This design was run with modified .lib files in place of the original ASAP7 PDK's. Gate delays, capacitances and power were changed (see the excerpt below), so these are not the results of the original ASAP7. The PDK's .lef, .gds and wire RC files are unchanged.

==> config.mk <==
export PLATFORM = asap7
export DESIGN_NAME = uart_mmio
export DESIGN_NICKNAME = d
export VERILOG_FILES = /design/src/rtl/hxd_uart_pkg.sv /design/src/rtl/sync_fifo.sv /design/src/rtl/uart_mmio.sv
export SDC_FILE = /design/constraint.sdc
export NUM_CORES = 1
export LEC_CHECK = 0
export BUFFER_PORTS_ARGS = -buffer_cell BUFx2_ASAP7_75t_R
export CAP_MARGIN = 20
export CORE_MARGIN = 1
export CORE_UTILIZATION = 35
export CORNER = WC
export DETAILED_ROUTE_END_ITERATION = 8
export PLACE_DENSITY = 0.66
export SETUP_SLACK_MARGIN = 2.0
export SLEW_MARGIN = 10
export SYNTH_ARGS = -nofsm -noshare
export SYNTH_HDL_FRONTEND = slang
export SYNTH_SLANG_ARGS = --single-unit
export WC_NLDM_LIB_FILES = /design/modified/asap7sc7p5t_AO_RVT_SS_nldm_211120.lib /design/modified/asap7sc7p5t_INVBUF_RVT_SS_nldm_220122.lib /design/modified/asap7sc7p5t_OA_RVT_SS_nldm_211120.lib /design/modified/asap7sc7p5t_SIMPLE_RVT_SS_nldm_211120.lib /design/modified/asap7sc7p5t_SEQ_RVT_SS_nldm_220123.lib
==> constraint.sdc <==
# times in ps, capacitances in fF
create_clock -name clk_i -period 750 [get_ports clk_i]
set_input_delay 37.5 -clock clk_i [delete_from_list [all_inputs] [get_ports clk_i]]
set_output_delay 37.5 -clock clk_i [all_outputs]
set_load 1 [all_outputs]
==> src/rtl/hxd_uart_pkg.sv <==
// Shared constants for the hxd32 memory-mapped UART console port:
// register offsets, STATUS bit positions and the reset baud divisor.
package hxd_uart_pkg;

  typedef enum logic [1:0] {
    REG_DATA   = 2'd0,
    REG_STATUS = 2'd1,
    REG_BAUD   = 2'd2,
    REG_RSVD   = 2'd3
  } reg_off_e;

  localparam int ST_RX_VLD   = 0;
  localparam int ST_TX_EMPTY = 1;
  localparam int ST_TX_FULL  = 2;
  localparam int ST_TX_OVF   = 3;
  localparam int ST_RX_OVF   = 4;

  localparam logic [31:0] BAUD_DEFAULT = 32'd107;

endpackage

==> src/rtl/sync_fifo.sv <==
// Single-clock FIFO with a combinational head output; a push into a full
// FIFO is accepted only when a pop happens on the same edge.
module sync_fifo #(
  parameter int WIDTH = 8,
  parameter int DEPTH = 8
) (
  input  logic                     clk_i,
  input  logic                     rst_i,
  input  logic                     push_i,
  input  logic [WIDTH-1:0]         push_data_i,
  input  logic                     pop_i,
  output logic [WIDTH-1:0]         head_o,
  output logic                     full_o,
  output logic                     empty_o,
  output logic [$clog2(DEPTH):0]   count_o
);

  localparam int PW = $clog2(DEPTH);

  logic [WIDTH-1:0] mem [DEPTH];
  logic [PW-1:0]    wr_ptr;
  logic [PW-1:0]    rd_ptr;
  logic [PW:0]      count;
  logic             do_push;
  logic             do_pop;

  assign empty_o = (count == '0);
  assign full_o  = (count == (PW+1)'(DEPTH));
  assign count_o = count;
  assign head_o  = mem[rd_ptr];

  assign do_pop  = pop_i && !empty_o;
  assign do_push = push_i && (!full_o || do_pop);

  // NOTE: sequential state uses non-blocking assignments so every register
  // samples pre-edge values, independent of process ordering.
  always_ff @(posedge clk_i or posedge rst_i) begin
    if (rst_i) begin
      wr_ptr <= '0;
      rd_ptr <= '0;
      count  <= '0;
    end else begin
      if (do_push) wr_ptr <= wr_ptr + 1'b1;
      if (do_pop)  rd_ptr <= rd_ptr + 1'b1;
      case ({do_push, do_pop})
        2'b10:   count <= count + 1'b1;
        2'b01:   count <= count - 1'b1;
        default: count <= count;
      endcase
    end
  end

  // NOTE: storage is deliberately left out of reset; the pointers and count
  // define validity, and this lets the array map onto plain RAM cells.
  always_ff @(posedge clk_i) begin
    if (do_push) mem[wr_ptr] <= push_data_i;
  end

endmodule

==> src/rtl/uart_mmio.sv <==
// CPU-side MMIO responder bridging data-bus loads/stores to uart_tx/uart_rx
// through two byte FIFOs, plus sticky overflow flags and the baud divisor.
module uart_mmio
  import hxd_uart_pkg::*;
#(
  parameter int          XLEN       = 32,
  parameter int          FIFO_DEPTH = 8,
  parameter logic [31:0] BAUD_RST   = BAUD_DEFAULT
) (
  input  logic            clk_i,
  input  logic            rst_i,
  input  logic            mmio_rd_en_i,
  input  logic [XLEN-1:0] mmio_rd_addr_i,
  output logic [XLEN-1:0] mmio_rd_data_o,
  input  logic [XLEN-1:0] mmio_wr_addr_i,
  input  logic [XLEN-1:0] mmio_wr_data_i,
  input  logic [3:0]      mmio_wr_byte_en_i,
  output logic [7:0]      uart_tx_data_o,
  output logic            uart_tx_data_vld_o,
  input  logic            uart_tx_data_rdy_i,
  input  logic [7:0]      uart_rx_data_i,
  input  logic            uart_rx_data_vld_i,
  output logic            uart_rx_data_rdy_o,
  output logic [31:0]     uart_baud_div_o
);

  localparam int CW = $clog2(FIFO_DEPTH) + 1;

  reg_off_e       rd_off;
  reg_off_e       wr_off;
  logic           wr;
  logic           tx_push, tx_pop, tx_full, tx_empty;
  logic           rx_push, rx_pop, rx_full, rx_empty;
  logic [7:0]     tx_head, rx_head;
  logic [CW-1:0]  tx_count, rx_count;
  logic           tx_ovf, rx_ovf;
  logic [31:0]    baud;
  logic [XLEN-1:0] status_word;
  logic [XLEN-1:0] rd_next;
  logic           unused_ok;

  assign rd_off = reg_off_e'(mmio_rd_addr_i[3:2]);
  assign wr_off = reg_off_e'(mmio_wr_addr_i[3:2]);
  assign wr     = |mmio_wr_byte_en_i;

  assign tx_push = wr && (wr_off == REG_DATA) && mmio_wr_byte_en_i[0];
  assign tx_pop  = !tx_empty && uart_tx_data_rdy_i;
  assign rx_push = uart_rx_data_vld_i && !rx_full;
  assign rx_pop  = mmio_rd_en_i && (rd_off == REG_DATA) && !rx_empty;

  sync_fifo #(.WIDTH(8), .DEPTH(FIFO_DEPTH)) u_tx_fifo (
    .clk_i(clk_i), .rst_i(rst_i),
    .push_i(tx_push), .push_data_i(mmio_wr_data_i[7:0]), .pop_i(tx_pop),
    .head_o(tx_head), .full_o(tx_full), .empty_o(tx_empty), .count_o(tx_count)
  );

  sync_fifo #(.WIDTH(8), .DEPTH(FIFO_DEPTH)) u_rx_fifo (
    .clk_i(clk_i), .rst_i(rst_i),
    .push_i(rx_push), .push_data_i(uart_rx_data_i), .pop_i(rx_pop),
    .head_o(rx_head), .full_o(rx_full), .empty_o(rx_empty), .count_o(rx_count)
  );

  // The stale head is masked so the TX byte reads 0 whenever nothing is offered.
  assign uart_tx_data_o     = tx_empty ? 8'h00 : tx_head;
  assign uart_tx_data_vld_o = !tx_empty;
  assign uart_rx_data_rdy_o = !rx_full;
  assign uart_baud_div_o    = baud;

  always_comb begin
    status_word              = '0;
    status_word[ST_RX_VLD]   = !rx_empty;
    status_word[ST_TX_EMPTY] = tx_empty;
    status_word[ST_TX_FULL]  = tx_full;
    status_word[ST_TX_OVF]   = tx_ovf;
    status_word[ST_RX_OVF]   = rx_ovf;
  end

  // NOTE: rd_next gets a default before the case so no path leaves it
  // unassigned, which would otherwise infer a latch.
  always_comb begin
    rd_next = '0;
    case (rd_off)
      REG_DATA:   rd_next = rx_empty ? '0 : XLEN'(rx_head);
      REG_STATUS: rd_next = status_word;
      REG_BAUD:   rd_next = XLEN'(baud);
      default:    rd_next = '0;
    endcase
  end

  always_ff @(posedge clk_i or posedge rst_i) begin
    if (rst_i) begin
      mmio_rd_data_o <= '0;
      tx_ovf         <= 1'b0;
      rx_ovf         <= 1'b0;
      baud           <= BAUD_RST;
    end else begin
      if (mmio_rd_en_i) mmio_rd_data_o <= rd_next;
      if (wr && (wr_off == REG_STATUS)) begin
        if (mmio_wr_data_i[ST_TX_OVF]) tx_ovf <= 1'b0;
        if (mmio_wr_data_i[ST_RX_OVF]) rx_ovf <= 1'b0;
      end
      if (wr && (wr_off == REG_BAUD)) begin
        for (int b = 0; b < 4; b++) begin
          if (mmio_wr_byte_en_i[b]) baud[8*b +: 8] <= mmio_wr_data_i[8*b +: 8];
        end
      end
      // A new overflow event takes precedence over a same-cycle clear.
      if (tx_push && tx_full && !tx_pop)              tx_ovf <= 1'b1;
      if (uart_rx_data_vld_i && !uart_rx_data_rdy_o)  rx_ovf <= 1'b1;
    end
  end

  assign unused_ok = ^{mmio_rd_addr_i[XLEN-1:4], mmio_rd_addr_i[1:0],
                       mmio_wr_addr_i[XLEN-1:4], mmio_wr_addr_i[1:0],
                       tx_count, rx_count};

endmodule

==> asap7_excerpts/config.mk <==
# Excerpt of asap7/config.mk
# The design's config.mk overrides what is set with ?=.
export DONT_USE_CELLS          = *x1p*_ASAP7* *xp*_ASAP7*
export DONT_USE_CELLS          += SDF* ICG*
export MIN_ROUTING_LAYER       ?= M2
export MIN_CLK_ROUTING_LAYER   ?= M4
export MAX_ROUTING_LAYER       ?= M7
==> asap7_excerpts/tech.lef <==
# Excerpt of asap7/lef/asap7_tech_1x_201209.lef
LAYER M1
  TYPE ROUTING ;
  DIRECTION VERTICAL ;
  PITCH 0.036 ;
  WIDTH 0.018 ;
END M1
LAYER M2
  TYPE ROUTING ;
  DIRECTION HORIZONTAL ;
  WIDTH 0.018 ;
  PITCH 0.045 0.036 ;
END M2
LAYER M3
  TYPE ROUTING ;
  DIRECTION VERTICAL ;
  PITCH 0.036 ;
  WIDTH 0.018 ;
END M3
LAYER M4
  TYPE ROUTING ;
  DIRECTION HORIZONTAL ;
  PITCH 0.048 ;
  WIDTH 0.024 ;
END M4
LAYER M5
  TYPE ROUTING ;
  DIRECTION VERTICAL ;
  PITCH 0.048 ;
  WIDTH 0.024 ;
END M5
LAYER M6
  TYPE ROUTING ;
  DIRECTION HORIZONTAL ;
  PITCH 0.064 ;
  WIDTH 0.032 ;
END M6
LAYER M7
  TYPE ROUTING ;
  DIRECTION VERTICAL ;
  PITCH 0.064 ;
  WIDTH 0.032 ;
  TYPE ROUTING ;
  DIRECTION VERTICAL ;
END M7
# Excerpt of asap7/lef/asap7sc7p5t_28_R_1x_220121a.lef
SITE asap7sc7p5t
  CLASS CORE ;
  SIZE 0.054 BY 0.270 ;
END asap7sc7p5t
==> asap7_excerpts/setRC.tcl <==
# Excerpt of asap7/setRC.tcl
# kohm/um and fF/um, for estimates until the routed wires are extracted.
set_layer_rc -layer M2 -resistance 4.62311E-02 -capacitance 1.84542E-01
set_layer_rc -layer M3 -resistance 3.63251E-02 -capacitance 1.53955E-01
set_layer_rc -layer M4 -resistance 2.03083E-02 -capacitance 1.89434E-01
set_layer_rc -layer M5 -resistance 1.93005E-02 -capacitance 1.71593E-01
set_layer_rc -layer M6 -resistance 1.18619E-02 -capacitance 1.76146E-01
set_layer_rc -layer M7 -resistance 1.25311E-02 -capacitance 1.47030E-01
set_wire_rc -signal -resistance 3.23151E-02 -capacitance 1.73323E-01
set_wire_rc -clock -resistance 5.13971E-02 -capacitance 1.44549E-01
==> asap7_excerpts/modified/cells.lib <==
/* Modified .lib (not the original ASAP7 values) */
/* Excerpt of the modified library that the flow read. Cells: for some kinds of gate, the type with
   the most total area after synthesis (run 1). Some cells of the worst setup path after layout (run
   1) are included. Delay tables are given for some arcs of that path, cut to the rows and columns
   near its slews and loads. Of an arc's conditions, only those that set its delay on the path are
   kept. The other tables are samples, cut to their first index points. Units and nominal
   conditions, the same in each file, are given once. Other cells, attributes and tables are
   omitted. */
/* /design/modified/asap7sc7p5t_AO_RVT_SS_nldm_211120.lib (modified) */
library (asap7sc7p5t_AO_RVT_SS_nldm_211120) {
  delay_model : table_lookup;
  capacitive_load_unit (1,ff);
  leakage_power_unit : "1pW";
  time_unit : "1ps";
  voltage_unit : "1V";
  nom_voltage : 0.63;
  lu_table_template (delay_template_7x7_x1) {
    variable_1 : input_net_transition;
    variable_2 : total_output_net_capacitance;
  }
  power_lut_template (power_template_7x7_x1) {
    variable_1 : input_transition_time;
    variable_2 : total_output_net_capacitance;
  }
  cell (AO21x1_ASAP7_75t_R) {
    area : 0.08748;
    leakage_power () {
      value : 2281.67;
    }
    pin (Y) {
      direction : output;
      function : "(A1 * A2) + (B)";
      timing () {
        related_pin : "A1";
        timing_sense : positive_unate;
        timing_type : combinational;
        cell_rise (delay_template_7x7_x1) {
          index_1 ("5, 10, 20");
          index_2 ("0.72, 1.44, 2.88");
          values ( \
            "24.2851, 29.4528, 38.9737", \
            "25.5278, 30.6986, 40.2182", \
            "27.9315, 33.0685, 42.5912" \
          );
        }
      }
      internal_power () {
        related_pin : "B";
        when : "(!A1 * !A2)";
        rise_power (power_template_7x7_x1) {
          index_1 ("5, 10, 20");
          index_2 ("0.72, 1.44");
          values ( \
            "0.0726593, 0.0750429", \
            "0.0705546, 0.0730304", \
            "0.0666849, 0.0688755" \
          );
        }
      }
    }
    pin (A1) {
      direction : input;
      capacitance : 0.535086;
      rise_capacitance : 0.535086;
      fall_capacitance : 0.527342;
    }
    pin (A2) {
      direction : input;
      capacitance : 0.549382;
      rise_capacitance : 0.549135;
      fall_capacitance : 0.549382;
    }
    pin (B) {
      direction : input;
      capacitance : 0.550307;
      rise_capacitance : 0.546355;
      fall_capacitance : 0.550307;
    }
  }
}
/* /design/modified/asap7sc7p5t_INVBUF_RVT_SS_nldm_220122.lib (modified) */
library (asap7sc7p5t_INVBUF_RVT_SS_nldm_211120) {
  lu_table_template (delay_template_7x7_x1) {
    variable_1 : input_net_transition;
    variable_2 : total_output_net_capacitance;
  }
  cell (BUFx2_ASAP7_75t_R) {
    area : 0.0729;
    leakage_power () {
      value : 2640.26;
    }
    pin (Y) {
      direction : output;
      function : "A";
    }
    pin (A) {
      direction : input;
      capacitance : 0.39507;
      rise_capacitance : 0.39507;
      fall_capacitance : 0.394973;
    }
  }
  cell (BUFx6f_ASAP7_75t_R) {
    area : 0.1458;
    pin (Y) {
      direction : output;
      function : "A";
      timing () {
        related_pin : "A";
        timing_sense : positive_unate;
        timing_type : combinational;
        cell_rise (delay_template_7x7_x1) {
          index_1 ("160, 320");
          index_2 ("5.76, 11.52, 23.04");
          values ( \
            "57.5194, 64.3709, 76.7716", \
            "75.0413, 82.4133, 94.9655" \
          );
        }
      }
    }
    pin (A) {
      direction : input;
      capacitance : 0.873007;
      rise_capacitance : 0.873007;
      fall_capacitance : 0.872056;
    }
  }
  cell (INVx1_ASAP7_75t_R) {
    area : 0.04374;
    leakage_power () {
      value : 820.303;
    }
    pin (Y) {
      direction : output;
      function : "!A";
      timing () {
        related_pin : "A";
        timing_sense : negative_unate;
        timing_type : combinational;
        cell_rise (delay_template_7x7_x1) {
          index_1 ("5, 10, 20");
          index_2 ("0.72, 1.44");
          values ( \
            "13.4136, 19.7415", \
            "15.8024, 22.1739", \
            "20.5335, 27.0389" \
          );
        }
      }
    }
    pin (A) {
      direction : input;
      capacitance : 0.584554;
      rise_capacitance : 0.584554;
      fall_capacitance : 0.583893;
    }
  }
}
/* /design/modified/asap7sc7p5t_OA_RVT_SS_nldm_211120.lib (modified) */
library (asap7sc7p5t_OA_RVT_SS_nldm_211120) {
  lu_table_template (delay_template_7x7_x1) {
    variable_1 : input_net_transition;
    variable_2 : total_output_net_capacitance;
  }
  power_lut_template (power_template_7x7_x1) {
    variable_1 : input_transition_time;
    variable_2 : total_output_net_capacitance;
  }
  cell (OA211x2_ASAP7_75t_R) {
    area : 0.11664;
    pin (Y) {
      direction : output;
      function : "(A1 * B * C) + (A2 * B * C)";
      timing () {
        related_pin : "B";
        timing_sense : positive_unate;
        timing_type : combinational;
        when : "(A1 * A2 * C)";
        cell_fall (delay_template_7x7_x1) {
          index_1 ("10, 20, 40");
          index_2 ("1.44, 2.88");
          values ( \
            "84.8155, 94.527", \
            "89.8115, 99.519", \
            "100.77, 110.47" \
          );
        }
      }
    }
    pin (A1) {
      direction : input;
      capacitance : 0.461568;
      rise_capacitance : 0.459055;
      fall_capacitance : 0.461568;
    }
    pin (A2) {
      direction : input;
      capacitance : 0.491031;
      rise_capacitance : 0.491031;
      fall_capacitance : 0.490572;
    }
    pin (B) {
      direction : input;
      capacitance : 0.372241;
      rise_capacitance : 0.372241;
      fall_capacitance : 0.367134;
    }
    pin (C) {
      direction : input;
      capacitance : 0.382659;
      rise_capacitance : 0.382659;
      fall_capacitance : 0.375634;
    }
  }
  cell (OA21x2_ASAP7_75t_R) {
    area : 0.10206;
    leakage_power () {
      value : 5141.1;
    }
    pin (Y) {
      direction : output;
      function : "(A1 * B) + (A2 * B)";
      internal_power () {
        related_pin : "B";
        when : "(!A1 * A2)";
        rise_power (power_template_7x7_x1) {
          index_1 ("5, 10, 20");
          index_2 ("1.44, 2.88");
          values ( \
            "0.128018, 0.133642", \
            "0.126227, 0.131653", \
            "0.123202, 0.128115" \
          );
        }
      }
    }
    pin (A1) {
      direction : input;
      capacitance : 0.523265;
      rise_capacitance : 0.518498;
      fall_capacitance : 0.523265;
    }
    pin (A2) {
      direction : input;
      capacitance : 0.553782;
      rise_capacitance : 0.553782;
      fall_capacitance : 0.552988;
    }
    pin (B) {
      direction : input;
      capacitance : 0.54224;
      rise_capacitance : 0.54224;
      fall_capacitance : 0.536058;
    }
  }
}
/* /design/modified/asap7sc7p5t_SIMPLE_RVT_SS_nldm_211120.lib (modified) */
library (asap7sc7p5t_SIMPLE_RVT_SS_nldm_211120) {
  lu_table_template (delay_template_7x7_x1) {
    variable_1 : input_net_transition;
    variable_2 : total_output_net_capacitance;
  }
  cell (AND2x2_ASAP7_75t_R) {
    area : 0.08748;
    leakage_power () {
      value : 4675.01;
    }
    pin (Y) {
      direction : output;
      function : "(A * B)";
    }
    pin (A) {
      direction : input;
      capacitance : 0.340097;
      rise_capacitance : 0.340097;
      fall_capacitance : 0.332237;
    }
    pin (B) {
      direction : input;
      capacitance : 0.372695;
      rise_capacitance : 0.372315;
      fall_capacitance : 0.372695;
    }
  }
  cell (AND3x1_ASAP7_75t_R) {
    area : 0.08748;
    pin (Y) {
      direction : output;
      function : "(A * B * C)";
      timing () {
        related_pin : "C";
        timing_sense : positive_unate;
        timing_type : combinational;
        cell_fall (delay_template_7x7_x1) {
          index_1 ("10, 20, 40, 80");
          index_2 ("0.72, 1.44");
          values ( \
            "34.1992, 40.0185", \
            "39.4077, 45.2185", \
            "48.7436, 54.5985", \
            "61.5263, 67.7677" \
          );
        }
      }
    }
    pin (A) {
      direction : input;
      capacitance : 0.416988;
      rise_capacitance : 0.415755;
      fall_capacitance : 0.416988;
    }
    pin (B) {
      direction : input;
      capacitance : 0.388461;
      rise_capacitance : 0.388461;
      fall_capacitance : 0.381508;
    }
    pin (C) {
      direction : input;
      capacitance : 0.387861;
      rise_capacitance : 0.387861;
      fall_capacitance : 0.379564;
    }
  }
  cell (FAx1_ASAP7_75t_R) {
    area : 0.20412;
    leakage_power () {
      value : 4426.07;
    }
    pin (CON) {
      direction : output;
      function : "(!A * !B) + (!A * !CI) + (!B * !CI)";
      timing () {
        related_pin : "A";
        timing_sense : negative_unate;
        timing_type : combinational;
        cell_rise (delay_template_7x7_x1) {
          index_1 ("5, 10");
          index_2 ("0.72, 1.44");
          values ( \
            "38.0216, 50.1851", \
            "40.2425, 52.4432" \
          );
        }
      }
    }
    pin (SN) {
      direction : output;
      function : "(A * B * !CI) + (A * !B * CI) + (!A * B * CI) + (!A * !B * !CI)";
    }
    pin (A) {
      direction : input;
      capacitance : 1.66461;
      rise_capacitance : 1.66461;
      fall_capacitance : 1.66134;
    }
    pin (B) {
      direction : input;
      capacitance : 1.82137;
      rise_capacitance : 1.82036;
      fall_capacitance : 1.82137;
    }
    pin (CI) {
      direction : input;
      capacitance : 1.38214;
      rise_capacitance : 1.37758;
      fall_capacitance : 1.38214;
    }
  }
  cell (NAND2x1_ASAP7_75t_R) {
    area : 0.08748;
    leakage_power () {
      value : 1560.45;
    }
    pin (Y) {
      direction : output;
      function : "(!A) + (!B)";
      timing () {
        related_pin : "A";
        timing_sense : negative_unate;
        timing_type : combinational;
        cell_fall (delay_template_7x7_x1) {
          index_1 ("40, 80, 160");
          index_2 ("0.72, 1.44");
          values ( \
            "18.3263, 22.4295", \
            "23.3257, 28.7459", \
            "28.8695, 36.6375" \
          );
        }
      }
    }
    pin (A) {
      direction : input;
      capacitance : 0.887903;
      rise_capacitance : 0.887903;
      fall_capacitance : 0.856723;
    }
    pin (B) {
      direction : input;
      capacitance : 0.887466;
      rise_capacitance : 0.887378;
      fall_capacitance : 0.887466;
    }
  }
  cell (NOR2x1_ASAP7_75t_R) {
    area : 0.08748;
    leakage_power () {
      value : 1907.07;
    }
    pin (Y) {
      direction : output;
      function : "(!A * !B)";
      timing () {
        related_pin : "A";
        timing_sense : negative_unate;
        timing_type : combinational;
        cell_rise (delay_template_7x7_x1) {
          index_1 ("5, 10");
          index_2 ("0.72, 1.44");
          values ( \
            "14.5025, 19.3386", \
            "16.1999, 21.0719" \
          );
        }
      }
    }
    pin (A) {
      direction : input;
      capacitance : 0.874391;
      rise_capacitance : 0.849176;
      fall_capacitance : 0.874391;
    }
    pin (B) {
      direction : input;
      capacitance : 0.888758;
      rise_capacitance : 0.888758;
      fall_capacitance : 0.887156;
    }
  }
  cell (OR3x1_ASAP7_75t_R) {
    area : 0.08748;
    leakage_power () {
      value : 2295.32;
    }
    pin (Y) {
      direction : output;
      function : "(A) + (B) + (C)";
      timing () {
        related_pin : "C";
        timing_sense : positive_unate;
        timing_type : combinational;
        cell_fall (delay_template_7x7_x1) {
          index_1 ("20, 40");
          index_2 ("0.72, 1.44");
          values ( \
            "77.304, 86.524", \
            "83.4357, 92.6448" \
          );
        }
      }
    }
    pin (A) {
      direction : input;
      capacitance : 0.549179;
      rise_capacitance : 0.549179;
      fall_capacitance : 0.548439;
    }
    pin (B) {
      direction : input;
      capacitance : 0.510903;
      rise_capacitance : 0.504309;
      fall_capacitance : 0.510903;
    }
    pin (C) {
      direction : input;
      capacitance : 0.511424;
      rise_capacitance : 0.50249;
      fall_capacitance : 0.511424;
    }
  }
  cell (TIEHIx1_ASAP7_75t_R) {
    area : 0.04374;
    leakage_power () {
      value : 1.36551;
    }
    pin (H) {
      direction : output;
      function : "1";
    }
  }
  cell (XNOR2x2_ASAP7_75t_R) {
    area : 0.16038;
    leakage_power () {
      value : 5477.53;
    }
    pin (Y) {
      direction : output;
      function : "(A * B) + (!A * !B)";
      timing () {
        related_pin : "A";
        timing_sense : positive_unate;
        timing_type : combinational;
        when : "B";
        cell_rise (delay_template_7x7_x1) {
          index_1 ("5, 10");
          index_2 ("1.44, 2.88");
          values ( \
            "36.4153, 43.1357", \
            "37.9265, 44.6494" \
          );
        }
      }
    }
    pin (A) {
      direction : input;
      capacitance : 0.640556;
      rise_capacitance : 0.639978;
      fall_capacitance : 0.640556;
    }
    pin (B) {
      direction : input;
      capacitance : 0.609742;
      rise_capacitance : 0.609742;
      fall_capacitance : 0.54929;
    }
  }
}
/* /design/modified/asap7sc7p5t_SEQ_RVT_SS_nldm_220123.lib (modified) */
library (asap7sc7p5t_SEQ_RVT_SS_nldm_220123) {
  lu_table_template (delay_template_7x7) {
    variable_1 : input_net_transition;
    variable_2 : total_output_net_capacitance;
  }
  power_lut_template (passive_power_template_7x1) {
    variable_1 : input_transition_time;
  }
  cell (DFFASRHQNx1_ASAP7_75t_R) {
    area : 0.37908;
    pin (QN) {
      direction : output;
      function : "IQN";
      timing () {
        related_pin : "CLK";
        timing_sense : non_unate;
        timing_type : rising_edge;
        cell_rise (delay_template_7x7) {
          index_1 ("10, 20, 40");
          index_2 ("2.88, 5.76, 11.52, 23.04");
          values ( \
            "118.653, 145.429, 191.984, 281.083", \
            "123.126, 149.903, 196.453, 285.553", \
            "131.429, 158.215, 204.84, 294.043" \
          );
        }
      }
    }
    pin (CLK) {
      direction : input;
      capacitance : 0.338506;
      rise_capacitance : 0.338506;
      fall_capacitance : 0.338049;
    }
    pin (D) {
      direction : input;
      capacitance : 0.411693;
      rise_capacitance : 0.411693;
      fall_capacitance : 0.406921;
    }
    pin (RESETN) {
      direction : input;
      capacitance : 0.54914;
      rise_capacitance : 0.54914;
      fall_capacitance : 0.546831;
    }
    pin (SETN) {
      direction : input;
      capacitance : 0.8006;
      rise_capacitance : 0.8006;
      fall_capacitance : 0.800202;
    }
    ff (IQN,IQNN) {
      clear : "!SETN";
      clocked_on : "CLK";
      next_state : "!D";
      preset : "!RESETN";
    }
  }
  cell (DFFHQNx1_ASAP7_75t_R) {
    area : 0.2916;
    leakage_power () {
      value : 5005.7;
    }
    pin (QN) {
      direction : output;
      function : "IQN";
    }
    pin (CLK) {
      direction : input;
      capacitance : 0.348378;
      rise_capacitance : 0.348322;
      fall_capacitance : 0.348378;
      internal_power () {
        when : "(!D * !QN)";
        fall_power (passive_power_template_7x1) {
          index_1 ("5, 10");
          values ( \
            "0.595719, 0.592943" \
          );
        }
      }
    }
    pin (D) {
      direction : input;
      capacitance : 0.409286;
      rise_capacitance : 0.409286;
      fall_capacitance : 0.404552;
    }
    ff (IQN,IQNN) {
      clocked_on : "CLK";
      next_state : "!D";
    }
  }
}
Results with the modified .lib:
## Cells and area after synthesis (run 1), for the excerpt's cell types

Cells by type:

| cell | number | area of all instances (µm²) |
|---|---|---|
| DFFHQNx1 | 128 | 37.325 |
| DFFASRHQNx1 | 86 | 32.601 |
| OA21x2 | 105 | 10.716 |
| AO21x1 | 119 | 10.410 |
| NAND2x1 | 119 | 10.410 |
| BUFx2 | 88 | 6.415 |
| NOR2x1 | 65 | 5.686 |
| INVx1 | 123 | 5.380 |
| OA211x2 | 41 | 4.782 |
| AND2x2 | 37 | 3.237 |
| OR3x1 | 27 | 2.362 |
| XNOR2x2 | 12 | 1.925 |
| AND3x1 | 19 | 1.662 |
| FAx1 | 2 | 0.408 |
| BUFx6f | 2 | 0.292 |
| TIEHIx1 | 1 | 0.044 |
| types not in the excerpt (20) | 101 | 12.655 |
| all cells | 1075 | 146.310 |

## Worst setup path after layout (run 1), arc by arc

With extracted wires. A load is pins plus wire; the timer also models wire resistance, so a delay can differ from the table's value at that load.

- Path type: register -> output
- Clock arrival at the launching flip-flop: 136.0 ps

Arc by arc:

| cell | arc | edges | input wire delay (ps) | slew at the input (ps) | load capacitance (fF) | cell delay (ps) | output arrival (ps) |
|---|---|---|---|---|---|---|---|
| DFFASRHQNx1 | CLK->QN | rise->rise | 0.0 | 19.4 | 10.99 | 191.1 | 327.1 |
| BUFx6f | A->Y | rise->rise | 1.3 | 214.4 | 18.48 | 76.0 | 404.4 |
| NAND2x1 | A->Y | rise->fall | 5.9 | 58.4 | 0.44 | 18.8 | 429.1 |
| OA211x2 | B->Y | fall->fall | 0.0 | 19.1 | 0.78 | 84.9 | 514.0 |
| OR3x1 | C->Y | fall->fall | 0.1 | 39.1 | 0.44 | 79.6 | 593.7 |
| AND3x1 | C->Y | fall->fall | 0.0 | 33.3 | 1.06 | 48.3 | 642.0 |
| BUFx2 | A->Y | fall->fall | 0.2 | 25.5 | 1.14 | 32.9 | 675.1 |

- Arrival time: 675.2 ps
- Required time: 712.5 ps
- Setup slack: 37.3 ps

Results with the modified .lib:
==> results list, run 1 <==
- The run finished with clean final reports.
- By area, the combinational part of the netlist is dominated by compound AO/OA/AOI/OAI gates.
- Setup violations remaining at the end of the flow were counted as 0.
* Relative contribution of combinational cells to total power: 36.0%
* Fraction of power spent switching nets: 25.8%
- Total leakage power: 2990 nW
* Post-layout total power: 1.40 mW
* H-tree levels: 1
- Cells on Worst Hold Path: 4
* Register-to-register setup slack: 125 ps
- Total instance count after detailed placement: 1364
- The root buffer cell chosen for the clock tree is BUFx4_ASAP7_75t_R.
* Depth of the worst register-to-register path: 9
- At the pin with the least slew margin, the transition time is 261 ps.
* Power share of the sequential group: 46.9%
- Leaving out fill and tap cells, the most frequent cells in the layout are 270 x BUFx2_ASAP7_75t_R, 128 x DFFHQNx1_ASAP7_75t_R, 121 x INVx1_ASAP7_75t_R.
- Detailed placement ended at an HPWL of 2010 um.
* Final critical path time including I/O delays and setup: 713 ps
- Reg area: 69.9 sq um
* Hold path start: uart_rx_data_vld_i
- Adding up every negative setup slack in the final design gives 0 ps.
* Endpoint arrival time on the critical path: 675 ps
* Initial DRC count: 205
- Starting density of the core: 35.4%
- Wire length on M4: 319 um
- Measured along the y axis, the die boundary spans 22.4 um.
- Proportion of synthesized flip-flops having asynchronous set or reset: 40.2%
* M3 wire length: 1470 um
* Number of inserted filler cells in the final layout: 1971
* Ratio of routed vias to standard cells: 6.72
- Gp weighted congestion: 0.541
- In this run, synthesis produced a sequential element count of 214.
- STA classifies the critical path startpoint as a flip-flop.
* I/O Pins: 187
* Pre-antenna DRT Iters: 4
- Core Rows: 75
* Total congestion overflow: 0
- After Yosys synthesis, XOR and XNOR cells account for 1.43% of the synthesized area.
- The worst hold path terminates at u_rx_fifo.wr_ptr[0].
- Dividing total power by cell area gives a power density of 7880 nW/um^2.
* Critical Path Sink Type: primary output
- Adder and majority cell fraction of the synthesized area: 0.279%
- The library cell used most frequently in the layout, excluding fill and tap cells, is BUFx2_ASAP7_75t_R.
- No sink is reached through more buffers than the 3 on the longest clock path.
* P_int: 1.03 mW
- Data on the critical path is required at its endpoint by 713 ps.
* Final number of max-transition violations: 0
- The final layout contains 1497 nets.
- Max-cap violation count: 0
- In the final routing, the length of wire on M2 measures 1280 um.
- TritonCTS built the clock tree.
- Final count of hold timing violations: 0
- Endpoint of the worst-slack reg-to-reg timing path: u_tx_fifo.count_o[2]
- Synth-to-Final Area Change: 21.2%
- Clock Power Share: 17.0%
- Max Clock Skew: 9.51 ps
- Across the VDD grid, the largest voltage drop is 2.62 mV.
* Maximum number of pins on one net before global-route repair: 87
- Synthesis instantiated 36 different standard cells from the library.
* Cell area after technology mapping: 146 sq um
- After detailed routing, the number of remaining DRC violations is 0.
- Sw power: 0.360 mW
* Area of the multi-input gates: 62.9 sq um
- Top-area cell type share of the netlist area: 25.5%
- Post-CTS clock slew at the launch and capture registers of the worst setup and hold paths: 19 ps
- Worst rel slew slack: 18.4%
- Vias: 10500
- Commonest register cell after synthesis: DFFHQNx1_ASAP7_75t_R
* Total clock sinks: 214
- After technology mapping, the gate count stands at 1075.
- WL final: 3140 um
- Post-route ant nets: 0
- The count of cells in the finished layout, fillers not included, comes to 1556.
- Global-route usage over all layers: 7.42%
* Period Utilization, post-route: 95.0%
- After Yosys synthesis, and, or, nand and nor cells account for 17.9% of the synthesized area.
- The path class of the tightest hold or removal check is in -> reg.
- Sequential elements use 47.8% of the synthesized area.
- Worst r2r src: u_tx_fifo.count_o[2]
- Share of layout cells above drive strength 1: 39.7%
* Mean Syn Cell Area: 0.136 sq um
- TritonCTS buffer count: 31
* Yosys warns: 1
- Vias in the first global route: 9625
* Largest fanout on the critical path: 24
- Static timing analysis puts the maximum clock frequency at 1400 MHz.
* Share of the synthesized area in compound gates (AO/OA/AOI/OAI): 23.4%
- RSZ-0062 raised after global routing: no
- The die is 22.4 um wide.
* Area leader, netlist: DFFHQNx1_ASAP7_75t_R
- The number of antenna diodes in the final layout is 0.
- The critical path in this run is classified as reg -> out.
* Wire length per cell: 2.02 um
- Biggest area contributors in the synthesized netlist: DFFHQNx1_ASAP7_75t_R 26%, DFFASRHQNx1_ASAP7_75t_R 22%, OA21x2_ASAP7_75t_R 7.3%
* Wire length of the first global-routing pass: 4920 um
* Core area: 413 sq um
- In this run the tool buffered the top-level ports with 126 buffer cells.
* Area of the die: 504 sq um
- Clock Latency Late Sink: 137 ps
-- how the worst max path moves through the flow --
stage	start	to	slack, ps	depth (start not counted)
after CTS	u_tx_fifo.rd_ptr[1]	uart_tx_data_o[4]	32	5
after floorplan	rst_i	uart_baud_div_o[0]	118	1
after detailed placement	u_tx_fifo.count_o[2]	u_tx_fifo.count_o[2]	138	9
final	u_tx_fifo.rd_ptr[0]	uart_tx_data_o[7]	37	6
after global routing	u_tx_fifo.rd_ptr[0]	uart_tx_data_o[7]	6	6
after global placement	u_tx_fifo.count_o[2]	u_tx_fifo.count_o[2]	144	9
-- cells by family (layout without fill, tap and decap cells) --
group / after synthesis / after routing
DFF: 214 / 214
other: 1 / 86
and+or+nand+nor: 293 / 293
xor gates and xnor gates: 13 / 13
AOI/OAI and AO/OA: 325 / 325
adders and majority gates: 2 / 2
buffers and inverters: 227 / 473
-- per-stage QoR --
step	utilization [%]	hold WS, ps	setup slack, ps	instance area, sq um
6_report	42.9	9.77	37.3	177
4_1_cts	42.8	0.243	32.4	177
3_3_place_gp	38.7	88.2	144	160
5_1_grt	42.9	1.14	6.44	177
3_5_place_dp	38.7	88.2	138	160
2_1_floorplan	-	55.6	118	150
-- routing by layer --
metal	vias to the layer above	global-route usage, %	share of wire (%)
M1	4064	-	-
M2	5737	18.3	41
M3	557	14.5	47
M4	96	1.93	10
M5	0	1.53	2.4
M6	0	0	0
M7	-	0	0
-- state kept, by name, summed over array words and instances (netlist names) --
name / count
u_tx_fifo.count_o: 4
u_rx_fifo.rd_ptr: 3
mmio_rd_data_o: 32
u_tx_fifo.wr_ptr: 3
u_tx_fifo.mem: 64
u_rx_fifo.wr_ptr: 3
uart_baud_div_o: 32
u_rx_fifo.mem: 64
rx_ovf: 1
tx_ovf: 1
u_rx_fifo.count_o: 4
u_tx_fifo.rd_ptr: 3
-- cells in the mapped netlist (all sizes together), types with 7 or more instances --
master	count
AO21	120
DFFASRHQN	86
AO221	11
NAND2	119
OAI22	24
XNOR2	12
OA21	105
OR3	27
DFFHQN	128
OA211	41
NOR2	65
OR5	8
AND2	37
AND3	19
BUF	101
OAI21	7
INV	126
-- cell type report --
type	count	share of cell area [%]
Clock buffer	53	4.10
Clock inverter	4	0.148
Inverter	126	3.16
Multi-Input combinational cell	633	35.5
Sequential cell	214	39.4
Tap cell	150	2.47
Tie cell	86	2.12
Timing Repair Buffer	290	13.1
-- critical path: stages, from the launching register on --
cell	delay [ps]
DFFASRHQNx1_ASAP7_75t_R	191
BUFx6f_ASAP7_75t_R	76
NAND2x1_ASAP7_75t_R	19
OA211x2_ASAP7_75t_R	85
OR3x1_ASAP7_75t_R	80
AND3x1_ASAP7_75t_R	48
BUFx2_ASAP7_75t_R	33
-- repair_timing --
action / in CTS / in global routing
hold endpoints to repair: 280 / 20
setup buffers: 0 / 0
hold buffers: 131 / 4
resized for setup: 0 / 0
-- power groups by stage --
stage / Clock [mW] / Combinational (mW) / Sequential (mW)
finish: 0.238 / 0.504 / 0.656
global route: 0.252 / 0.533 / 0.663
CTS: 0.242 / 0.505 / 0.656
detailed placement: 0 / 0.483 / 0.664
global placement: 0 / 0.479 / 0.663
floorplan: 0 / 0.432 / 0.646
Power figures use the tool's default switching activity.
==> run 2, diff against run 1 <==
--- a/config.mk
+++ b/config.mk
@@ -11,10 +11,12 @@
 export CORE_UTILIZATION = 35
 export CORNER = WC
 export DETAILED_ROUTE_END_ITERATION = 8
-export PLACE_DENSITY = 0.66
+export PLACE_DENSITY = 0.65
 export SETUP_SLACK_MARGIN = 2.0
 export SLEW_MARGIN = 10
 export SYNTH_ARGS = -nofsm -noshare
 export SYNTH_HDL_FRONTEND = slang
+export SYNTH_HIERARCHICAL = 1
+export SYNTH_MINIMUM_KEEP_SIZE = 0
 export SYNTH_SLANG_ARGS = --single-unit
 export WC_NLDM_LIB_FILES = /design/modified/asap7sc7p5t_AO_RVT_SS_nldm_211120.lib /design/modified/asap7sc7p5t_INVBUF_RVT_SS_nldm_220122.lib /design/modified/asap7sc7p5t_OA_RVT_SS_nldm_211120.lib /design/modified/asap7sc7p5t_SIMPLE_RVT_SS_nldm_211120.lib /design/modified/asap7sc7p5t_SEQ_RVT_SS_nldm_220123.lib
Results with the modified .lib:
==> run 2 against run 1 <==
  * The run now ends with setup timing unresolved
  * Clock skew grew 1.3 ps
  * Clock-buffer cell count down 1
  * Sequential share of layout area fell by 2.4 points
  * Cell area rose by 6.4%
  * Via count rose by 13%
  * Setup slack worse by 41 ps
  * Sequential power decreased by 5.6%
  * Combinational power is 14% higher
  * Largest power group unchanged
==> results list, run 2 <==
- The via count of the first global-routing pass came to 10500 (was 9625).
- Root buffer cell: BUFx4_ASAP7_75t_R (unchanged)
- The count of endpoints failing hold in the final timing report came to 0 (unchanged).
* Cell area after technology mapping: 155 sq um (was 146 sq um)
- Total clock sinks: 214 (unchanged)
- Max Root-Sink Buffers: 3 (unchanged)
- Starting density of the core: 35.5% (was 35.4%)
* Relative contribution of combinational cells to total power: 40.2% (was 36.0%)
* Status: finished, violations left (was complete, no violations)
- Clock Latency Late Sink: 139 ps (was 137 ps)
* Clock Power Share: 16.5% (was 17.0%)
- Standard cell area after detailed placement: 171 sq um (was 160 sq um)
- WP data required: 873 ps (was 713 ps)
* Share of synthesized area occupied by flip-flops and latches: 45.1% (was 47.8%)
- Tightest Hold Check Type: in -> reg (unchanged)
- The filler cell count was 2152 (was 1971).
* Commonest non-fill, non-tap cell in the layout: BUFx2_ASAP7_75t_R (unchanged)
- Power per Cell Area: 7570 nW/um^2 (was 7880 nW/um^2)
- Violations in the final reports: setup timing
- The slowest cell on the critical path was DFFASRHQNx1_ASAP7_75t_R (unchanged).
* Gp weighted congestion: 0.536 (was 0.541)
- The library cell occupying the most area in the post-synthesis netlist is DFFHQNx1_ASAP7_75t_R (unchanged).
- Initial DRC count: 346 (was 205)
- Ratio of routed vias to standard cells: 6.88 (was 6.72)
* Endpoint arrival time on the critical path: 877 ps (was 675 ps)
* Gate count after technology mapping: 1200 (was 1075)
- Most repeated cell in the gate-level netlist after synthesis: INVx1_ASAP7_75t_R (was DFFHQNx1_ASAP7_75t_R)
- I/O Pins: 187 (unchanged)
- The routed via count was 11800 (was 10500).
- Utilization after layout: 43.2% (was 42.9%)
- Most frequent cells after synthesis: 214 x INVx1_ASAP7_75t_R, 150 x AO21x1_ASAP7_75t_R, 128 x DFFHQNx1_ASAP7_75t_R (was 128 x DFFHQNx1_ASAP7_75t_R, 123 x INVx1_ASAP7_75t_R, 119 x AO21x1_ASAP7_75t_R, 119 x NAND2x1_ASAP7_75t_R, 105 x OA21x2_ASAP7_75t_R)
* Total negative setup slack: -4.05 ps (was 0 ps)
- The maximum operating frequency was 1330 MHz (was 1400 MHz).
- The area overhead of the layout relative to synthesis came to 21.8% (was 21.2%).
* Total instance count after detailed placement: 1521 (was 1364)
* Critical Path Sink Type: flip-flop (was primary output)
- Wire length per cell: 2.15 um (was 2.02 um)
- Period Utilization, post-route: 101% (was 95.0%)
* Share of layout cells above drive strength 1: 35.2% (was 39.7%)
- Largest fanout on the critical path: 4 (was 24)
- Yosys warns: 34 (was 1)
- Number of library cell types mapped by synthesis: 39 (was 36)
- The number of max-slew violations in the final report was 0 (unchanged).
* Proportion of synthesized flip-flops having asynchronous set or reset: 40.2% (unchanged)
- Biggest area contributors in the synthesized netlist: DFFHQNx1_ASAP7_75t_R 24%, DFFASRHQNx1_ASAP7_75t_R 21%, AO21x1_ASAP7_75t_R 8.5% (was DFFHQNx1_ASAP7_75t_R 26%, DFFASRHQNx1_ASAP7_75t_R 22%, OA21x2_ASAP7_75t_R 7.3%)
- The floorplan die area came to 531 sq um (was 504 sq um).
- The global routing usage summed across all routing layers was 8.13% (was 7.42%).
- The area inside the core boundary came to 437 sq um (was 413 sq um).
- Largest stage delay on the critical path: 107 ps (was 191 ps)
- The fraction of power consumed by sequential logic was 43.3% (was 46.9%).
* Vertical die dimension: 23.0 um (was 22.4 um)
- TritonCTS clock tree: built (unchanged)
* Detailed placement HPWL: 2420 um (was 2010 um)
- WL final: 3680 um (was 3140 um)
- The total number of placement rows came to 77 (was 75).
* Maximum VDD drop: 2.35 mV (was 2.62 mV)
* Top-area cell type share of the netlist area: 24.1% (was 25.5%)
- Largest registers in the final layout: u_rx_fifo/mem (64), u_tx_fifo/mem (64) (was u_rx_fifo.mem (64), u_tx_fifo.mem (64)).
- The mean instance size in the synthesized netlist is 0.129 sq um (was 0.136 sq um).
* # diodes: 0 (unchanged)
- Total leakage power: 3220 nW (was 2990 nW)
* P_int: 1.02 mW (was 1.03 mW)
- Max Clock Skew: 10.8 ps (was 9.51 ps)
- Leading cell types in the layout, fill and taps excluded: 269 x BUFx2_ASAP7_75t_R, 210 x INVx1_ASAP7_75t_R, 150 x AO21x1_ASAP7_75t_R (was 270 x BUFx2_ASAP7_75t_R, 128 x DFFHQNx1_ASAP7_75t_R, 121 x INVx1_ASAP7_75t_R).
- The clock slew seen by the registers of the worst setup and hold paths came to 19 ps (about the same).
- Maximum number of pins on one net before global-route repair: 67 (was 87)
- The setup slack after layout came to -4.05 ps (was 37.3 ps).
- Ordered list of cells on the worst path: AND4x1 -> NOR2x1 -> AND3x2 -> INVx5 -> OR2x6 -> NOR2x2 -> FAx1 -> INVx1 -> OR3x1 -> AND4x1 -> OR4x1 (was BUFx6f -> NAND2x1 -> OA211x2 -> OR3x1 -> AND3x1 -> BUFx2).
- The footprint of the multi-input gates was 68.7 sq um (was 62.9 sq um).
- The worst hold slack after final layout is 11.5 ps (was 9.77 ps).
- Worst rel slew slack: 26.5% (was 18.4%)
- The measured slew at the worst slew-check pin was 235 ps (was 261 ps).
* Net count of the finished layout: 1649 (was 1497)
* Post-layout instance area: 189 sq um (was 177 sq um)
* Number of remaining DRC errors: 0 (unchanged)
- The storage element area came to 69.9 sq um (unchanged).
- The final period demand of the worst path is 754 ps (was 713 ps).
* Port Buffer Count: 126 (unchanged)
- The final setup violation count is 1 (was 0).
- Max-cap violation count: 0 (unchanged)
- The number of standard cells in the layout, taps in and fillers out came to 1712 (was 1556).
* H-tree levels: 1 (unchanged)
* Total congestion overflow: 0 (unchanged)
- The proportion of total power due to net switching came to 28.4% (was 25.8%).
- Post-synthesis sequential element count: 214 (unchanged)
* Commonest register cell after synthesis: DFFHQNx1_ASAP7_75t_R (unchanged)
- The first-pass detailed-route iteration total was 4 (unchanged).
- The x dimension of the die was 23.0 um (was 22.4 um).
- RSZ-0062 raised after global routing: yes (was no).
* Sw power: 0.406 mW (was 0.360 mW)
- The type of the setup path with the least slack was reg -> reg (was reg -> out).
- The most numerous cell type found on the critical path is AND4x1_ASAP7_75t_R.
- The critical path startpoint category is a flip-flop (unchanged).
- The wire length of the first global-routing pass came to 5590 um (was 4920 um).
- The number of CTS-inserted buffers is 31 (unchanged).
* Post-route ant nets: 0 (unchanged)
==> run 2: changes by cell type in the layout (fill, tap and decap cells not counted), moves of 8 or more <==
cell,delta
AND4x1_ASAP7_75t_R,+22
OAI22x1_ASAP7_75t_R,-22
AND2x2_ASAP7_75t_R,-14
INVx1_ASAP7_75t_R,+89
AO22x1_ASAP7_75t_R,+21
NAND2x1_ASAP7_75t_R,-8
AO21x1_ASAP7_75t_R,+31
NOR2x1_ASAP7_75t_R,-44
BUFx6f_ASAP7_75t_R,+12
OA21x2_ASAP7_75t_R,-35
AND3x1_ASAP7_75t_R,+86
NAND2x2_ASAP7_75t_R,+8
OA211x2_ASAP7_75t_R,+16
==> run 2: metrics by stage <==
step | setup slack [ps] | power [mW]
after floorplan | -12.8 | 1.08
after global placement | -0.881 | 1.18
after detailed placement | -17.4 | 1.18
after CTS | -6.97 | 1.43
after global routing | -30.1 | 1.48
final | -4.05 | 1.43
==> run 2: worst max-delay path, delay by kind of cell, from the launching register on <==
kind	cells	cell delay [ps]
simple gates	8	481
fa+ha+maj	1	74
flops	1	107
buf+inv	2	78
==> run 2: logic make-up (layout without fill, tap and decap cells) <==
group / after synthesis / after routing / share of synthesized area [%]
AOI/OAI and AO/OA: 324 / 324 / 21.5
xor gates and xnor gates: 12 / 12 / 1.26
adders and majority gates: 2 / 2 / 0.263
buffers and inverters: 297 / 572 / 10.7
DFF: 214 / 214 / 45.1
other: 3 / 86 / 0.0847
and+or+nand+nor: 348 / 348 / 21.1
==> run 2: final timing paths <==
check	slack, ps	depth (start not counted)	to	from
worst max register to register	-4	11	u_rx_fifo/count_o[2]	u_rx_fifo/count_o[1]
worst min register to register	115	2	u_rx_fifo/mem[7][1]	u_rx_fifo/mem[7][1]
worst min-delay path	12	4	tx_ovf	mmio_wr_addr_i[2]
max in group asynchronous	630	6	uart_baud_div_o[1]	rst_i
worst max-delay path	-4	11	u_rx_fifo/count_o[2]	u_rx_fifo/count_o[1]
min in group asynchronous	24	6	uart_baud_div_o[22]	rst_i
==> run 2: final cells by class <==
class / instances / share of cell area [%]
clock buffers: 52 / 3.77
clock inverters: 5 / 0.154
inverters: 217 / 5.14
multi-input cells: 686 / 36.4
flip-flops and latches: 214 / 37.0
well taps: 154 / 2.38
tie cells: 86 / 1.99
repair buffers: 298 / 13.1
==> run 2: power by group through the flow <==
stage	sequential (mW)	clock (mW)	combinational, mW
after floorplan	0.612	0	0.472
after global placement	0.628	0	0.548
after detailed placement	0.629	0	0.552
after CTS	0.619	0.239	0.571
after global routing	0.625	0.249	0.601
final	0.619	0.235	0.575
==> run 2: layer usage <==
| layer | vias to the layer above | GRT usage (%) | wire length [um] |
|---|---|---|---|
| M5 | 0 | 1.82 | 100 |
| M4 | 108 | 1.89 | 357 |
| M2 | 6433 | 19.8 | 1450 |
| M1 | 4553 | - | - |
| M7 | - | 0 | 0 |
| M6 | 0 | 0 | 0 |
| M3 | 681 | 16.2 | 1770 |
==> run 2: repair_timing <==
item | in CTS | in global routing
setup endpoints to repair | 2 | 2
pin swaps | 3 | 7
endpoints found under the hold margin | 251 | 9
setup buffers | 1 | 2
hold buffers | 129 | 2
resized for setup | 2 | 0
==> run 3, diff against run 2 <==
--- a/config.mk
+++ b/config.mk
@@ -8,10 +8,10 @@
 export BUFFER_PORTS_ARGS = -buffer_cell BUFx2_ASAP7_75t_R
 export CAP_MARGIN = 20
 export CORE_MARGIN = 1
-export CORE_UTILIZATION = 35
+export CORE_UTILIZATION = 50
 export CORNER = WC
 export DETAILED_ROUTE_END_ITERATION = 8
-export PLACE_DENSITY = 0.65
+export PLACE_DENSITY = 0.83
 export SETUP_SLACK_MARGIN = 2.0
 export SLEW_MARGIN = 10
 export SYNTH_ARGS = -nofsm -noshare
Results with the modified .lib:
==> run 3 against run 2 <==
  * Via count grew 0.42%
  * The flow still finishes with violations (setup timing)
  * Wire length is 4.9% lower
  * Power down 0.26%
  * Setup slack better by 1.9 ps
  * Clock power hardly changed
  * Non-clock buffer count down 7
  * Clock skew fell by 0.65 ps
  * Cell area shrank 0.70%
  * Clock-buffer cell count is the same
  * Critical path depth unchanged
==> results list, run 3 (synthesis results as in run 2) <==
- Status: finished, violations left (unchanged).
- Violations in the final reports: setup timing (unchanged).
- The estimated wirelength of the detail-placed design was 2280 um (was 2420 um).
* Fmax: 1330 MHz (about the same)
- The largest fanout on the critical path is 4 (unchanged).
* Final number of max-transition violations: 0 (unchanged)
- Worst setup startpoint: u_rx_fifo/count_o[1] (unchanged)
- Root buffer cell: BUFx4_ASAP7_75t_R (unchanged)
- Number of remaining DRC errors: 0 (unchanged)
* Max Clock Skew: 10.1 ps (was 10.8 ps)
- Max-cap violation count: 0 (unchanged)
* Maximum number of pins on one net before global-route repair: 52 (was 67)
- Share of layout cells above drive strength 1: 34.8% (was 35.2%)
* Critical Path Sink Type: flip-flop (unchanged)
- Clock Latency Late Sink: 134 ps (was 139 ps)
- Slowest-stage cell, CP: DFFASRHQNx1_ASAP7_75t_R (unchanged)
- Worst r2r src: u_rx_fifo/count_o[1] (unchanged)
- Vias: 11800 (about the same)
- Post-route ant nets: 0 (unchanged)
- The via count of the first global-routing pass is 10800 (was 10500).
* Pre-antenna DRT Iters: 4 (unchanged)
* Measured slew at the worst slew-check pin: 223 ps (was 235 ps)
- Largest registers in the final layout: u_rx_fifo/mem (64), u_tx_fifo/mem (64) (unchanged).
* RSZ-0062 raised after global routing: yes (unchanged)
* Post-layout total power: 1.43 mW (about the same)
- The number of cell instances on the worst register-to-register path is 11 (unchanged).
- Gp weighted congestion: 0.613 (was 0.536)
* H-tree levels: 1 (unchanged)
* I/O Pins: 187 (unchanged)
* WP data required: 873 ps (about the same)
- The worst hold-check path type is in -> reg (unchanged).
- Vertical die dimension: 19.6 um (was 23.0 um)
- The mean routed wirelength per cell is 2.09 um (was 2.15 um).
- The total number of placement rows is 64 (was 77).
- The critical path startpoint category was a flip-flop (unchanged).
- Cell count along the critical path: 11 (unchanged)
- The register-to-register setup slack is -2 ps (was -4 ps).
- The DRC violation total after the first TritonRoute iteration came to 314 (was 346).
- The type of the setup path with the least slack is reg -> reg (unchanged).
- The total non-filler cell area in the finished layout came to 187 sq um (was 189 sq um).
- Total leakage power: 3210 nW (was 3220 nW)
* Period Utilization, post-route: 100% (was 101%)
- Ordered list of cells on the worst path: AND4x1 -> NOR2x1 -> AND3x2 -> INVx5 -> OR2x6 -> NOR2x2 -> FAx1 -> INVx1 -> OR3x1 -> AND4x1 -> OR4x1 (unchanged)
- Global-route usage over all layers: 10.6% (was 8.13%)
- Max Root-Sink Buffers: 3 (unchanged)
* Final count of hold timing violations: 0 (unchanged)
* Total negative setup slack: -2.18 ps (was -4.05 ps)
* Worst setup slack after layout: -2.18 ps (was -4.05 ps)
* Dominant cell type by count on the critical path: AND4x1_ASAP7_75t_R (unchanged)
* Area of the die: 384 sq um (was 531 sq um)
- The worst ir drop on vdd was 2.04 mV (was 2.35 mV).
* Total clock sinks: 214 (unchanged)
- TritonCTS buffer count: 29 (was 31)
- Core area: 303 sq um (was 437 sq um)
- The CTS tree is built (unchanged).
- Cells on Worst Hold Path: 4 (unchanged)
- X dimension of the die: 19.6 um (was 23.0 um)
* Worst rel slew slack: 30.2% (was 26.5%)
* Ratio of routed vias to standard cells: 7.06 (was 6.88)
* Commonest non-fill, non-tap cell in the layout: BUFx2_ASAP7_75t_R (unchanged)
- Port Buffer Count: 126 (unchanged)
- The final setup violation count came to 1 (unchanged).
- Standard cell area after detailed placement: 171 sq um (about the same)
- The worst hold slack after final layout was 9.81 ps (was 11.5 ps).
- Final Instance Count excl. Fillers: 1676 (was 1712)
- Total instance count after detailed placement: 1495 (was 1521)
- Final critical path time including I/O delays and setup: 752 ps (was 754 ps)
- Cell family with the largest share of critical-path delay: simple AND/OR/NAND/NOR gates (unchanged)
- Endpoint arrival time on the critical path: 875 ps (was 877 ps)
* Largest stage delay on the critical path: 109 ps (was 107 ps)
- The pre-CTS setup slack was -14.2 ps (was -17.4 ps).
- The area overhead of the layout relative to synthesis is 20.9% (was 21.8%).
- The routed wire length was 3500 um (was 3680 um).
- Starting density of the core: 51.1% (was 35.5%)
- Leading cell types in the layout, fill and taps excluded: 260 x BUFx2_ASAP7_75t_R, 209 x INVx1_ASAP7_75t_R, 150 x AO21x1_ASAP7_75t_R (was 269 x BUFx2_ASAP7_75t_R, 210 x INVx1_ASAP7_75t_R, 150 x AO21x1_ASAP7_75t_R)
- Hold path start: uart_rx_data_i[4] (was mmio_wr_addr_i[2])
- Total congestion overflow: 0 (unchanged)
- Wire length of the first global-routing pass: 5400 um (was 5590 um)
- The final net count was 1640 (was 1649).
- # diodes: 0 (unchanged)
- The power density relative to cell area came to 7610 nW/um^2 (was 7570 nW/um^2).
- Utilization after layout: 61.8% (was 43.2%)
- The number of buffers and inverters on the critical path was 2 (unchanged).
- The clock slew seen by the registers of the worst setup and hold paths was 20 ps (was 19 ps).
run 3: changes by cell type in the layout (fill, tap and decap cells not counted), sizes merged:
cell,change
INV,-3
BUF,-7
run 3: cell type report:
type | count | area (sq um)
fillers | 1433 | 116
well taps | 128 | 3.73
clock inverters | 2 | 0.117
inverters | 217 | 9.72
multi-input cells | 686 | 68.7
tie cells | 86 | 3.76
clock buffers | 52 | 7.14
repair buffers | 291 | 24.3
flip-flops and latches | 214 | 69.9
run 3: layer usage:
layer / global-route usage [%] / wire (um) / vias to the layer above
M1: - / - / 4535
M2: 25.0 / 1210 / 6274
M3: 21.7 / 1770 / 892
M4: 2.44 / 403 / 124
M5: 2.53 / 123 / 0
M6: 0 / 0 / 0
M7: 0 / 0 / -
run 3: final timing paths:
check	endpoint
min reg2reg	u_rx_fifo/mem[7][3]
min in group asynchronous	u_rx_fifo/wr_ptr[1]
max reg2reg	u_rx_fifo/count_o[2]
max in group asynchronous	uart_baud_div_o[1]
min	u_rx_fifo/mem[1][4]
max	u_rx_fifo/count_o[2]
run 3: worst min-delay path, delay by kind of cell:
kind | cells | cell delay [ps]
AOI/OAI and AO/OA | 1 | 26
buffers and inverters | 2 | 61
and+or+nand+nor | 1 | 41
run 3: power breakdown:
part | leakage [nW] | switching (mW) | total [mW] | internal (mW)
registers | 928 | 0.0628 | 0.622 | 0.559
clock network | 178 | 0.0807 | 0.232 | 0.151
logic | 2100 | 0.258 | 0.571 | 0.310
run 3: what timing repair did:
item                                    CTS  global route
hold buffers                             94            29
endpoints found under the setup margin    1            11
resized for setup                         1             2
setup buffers                             0             4
cloned                                    0             0
pin swaps                                 3             9
endpoints found under the hold margin   251            44
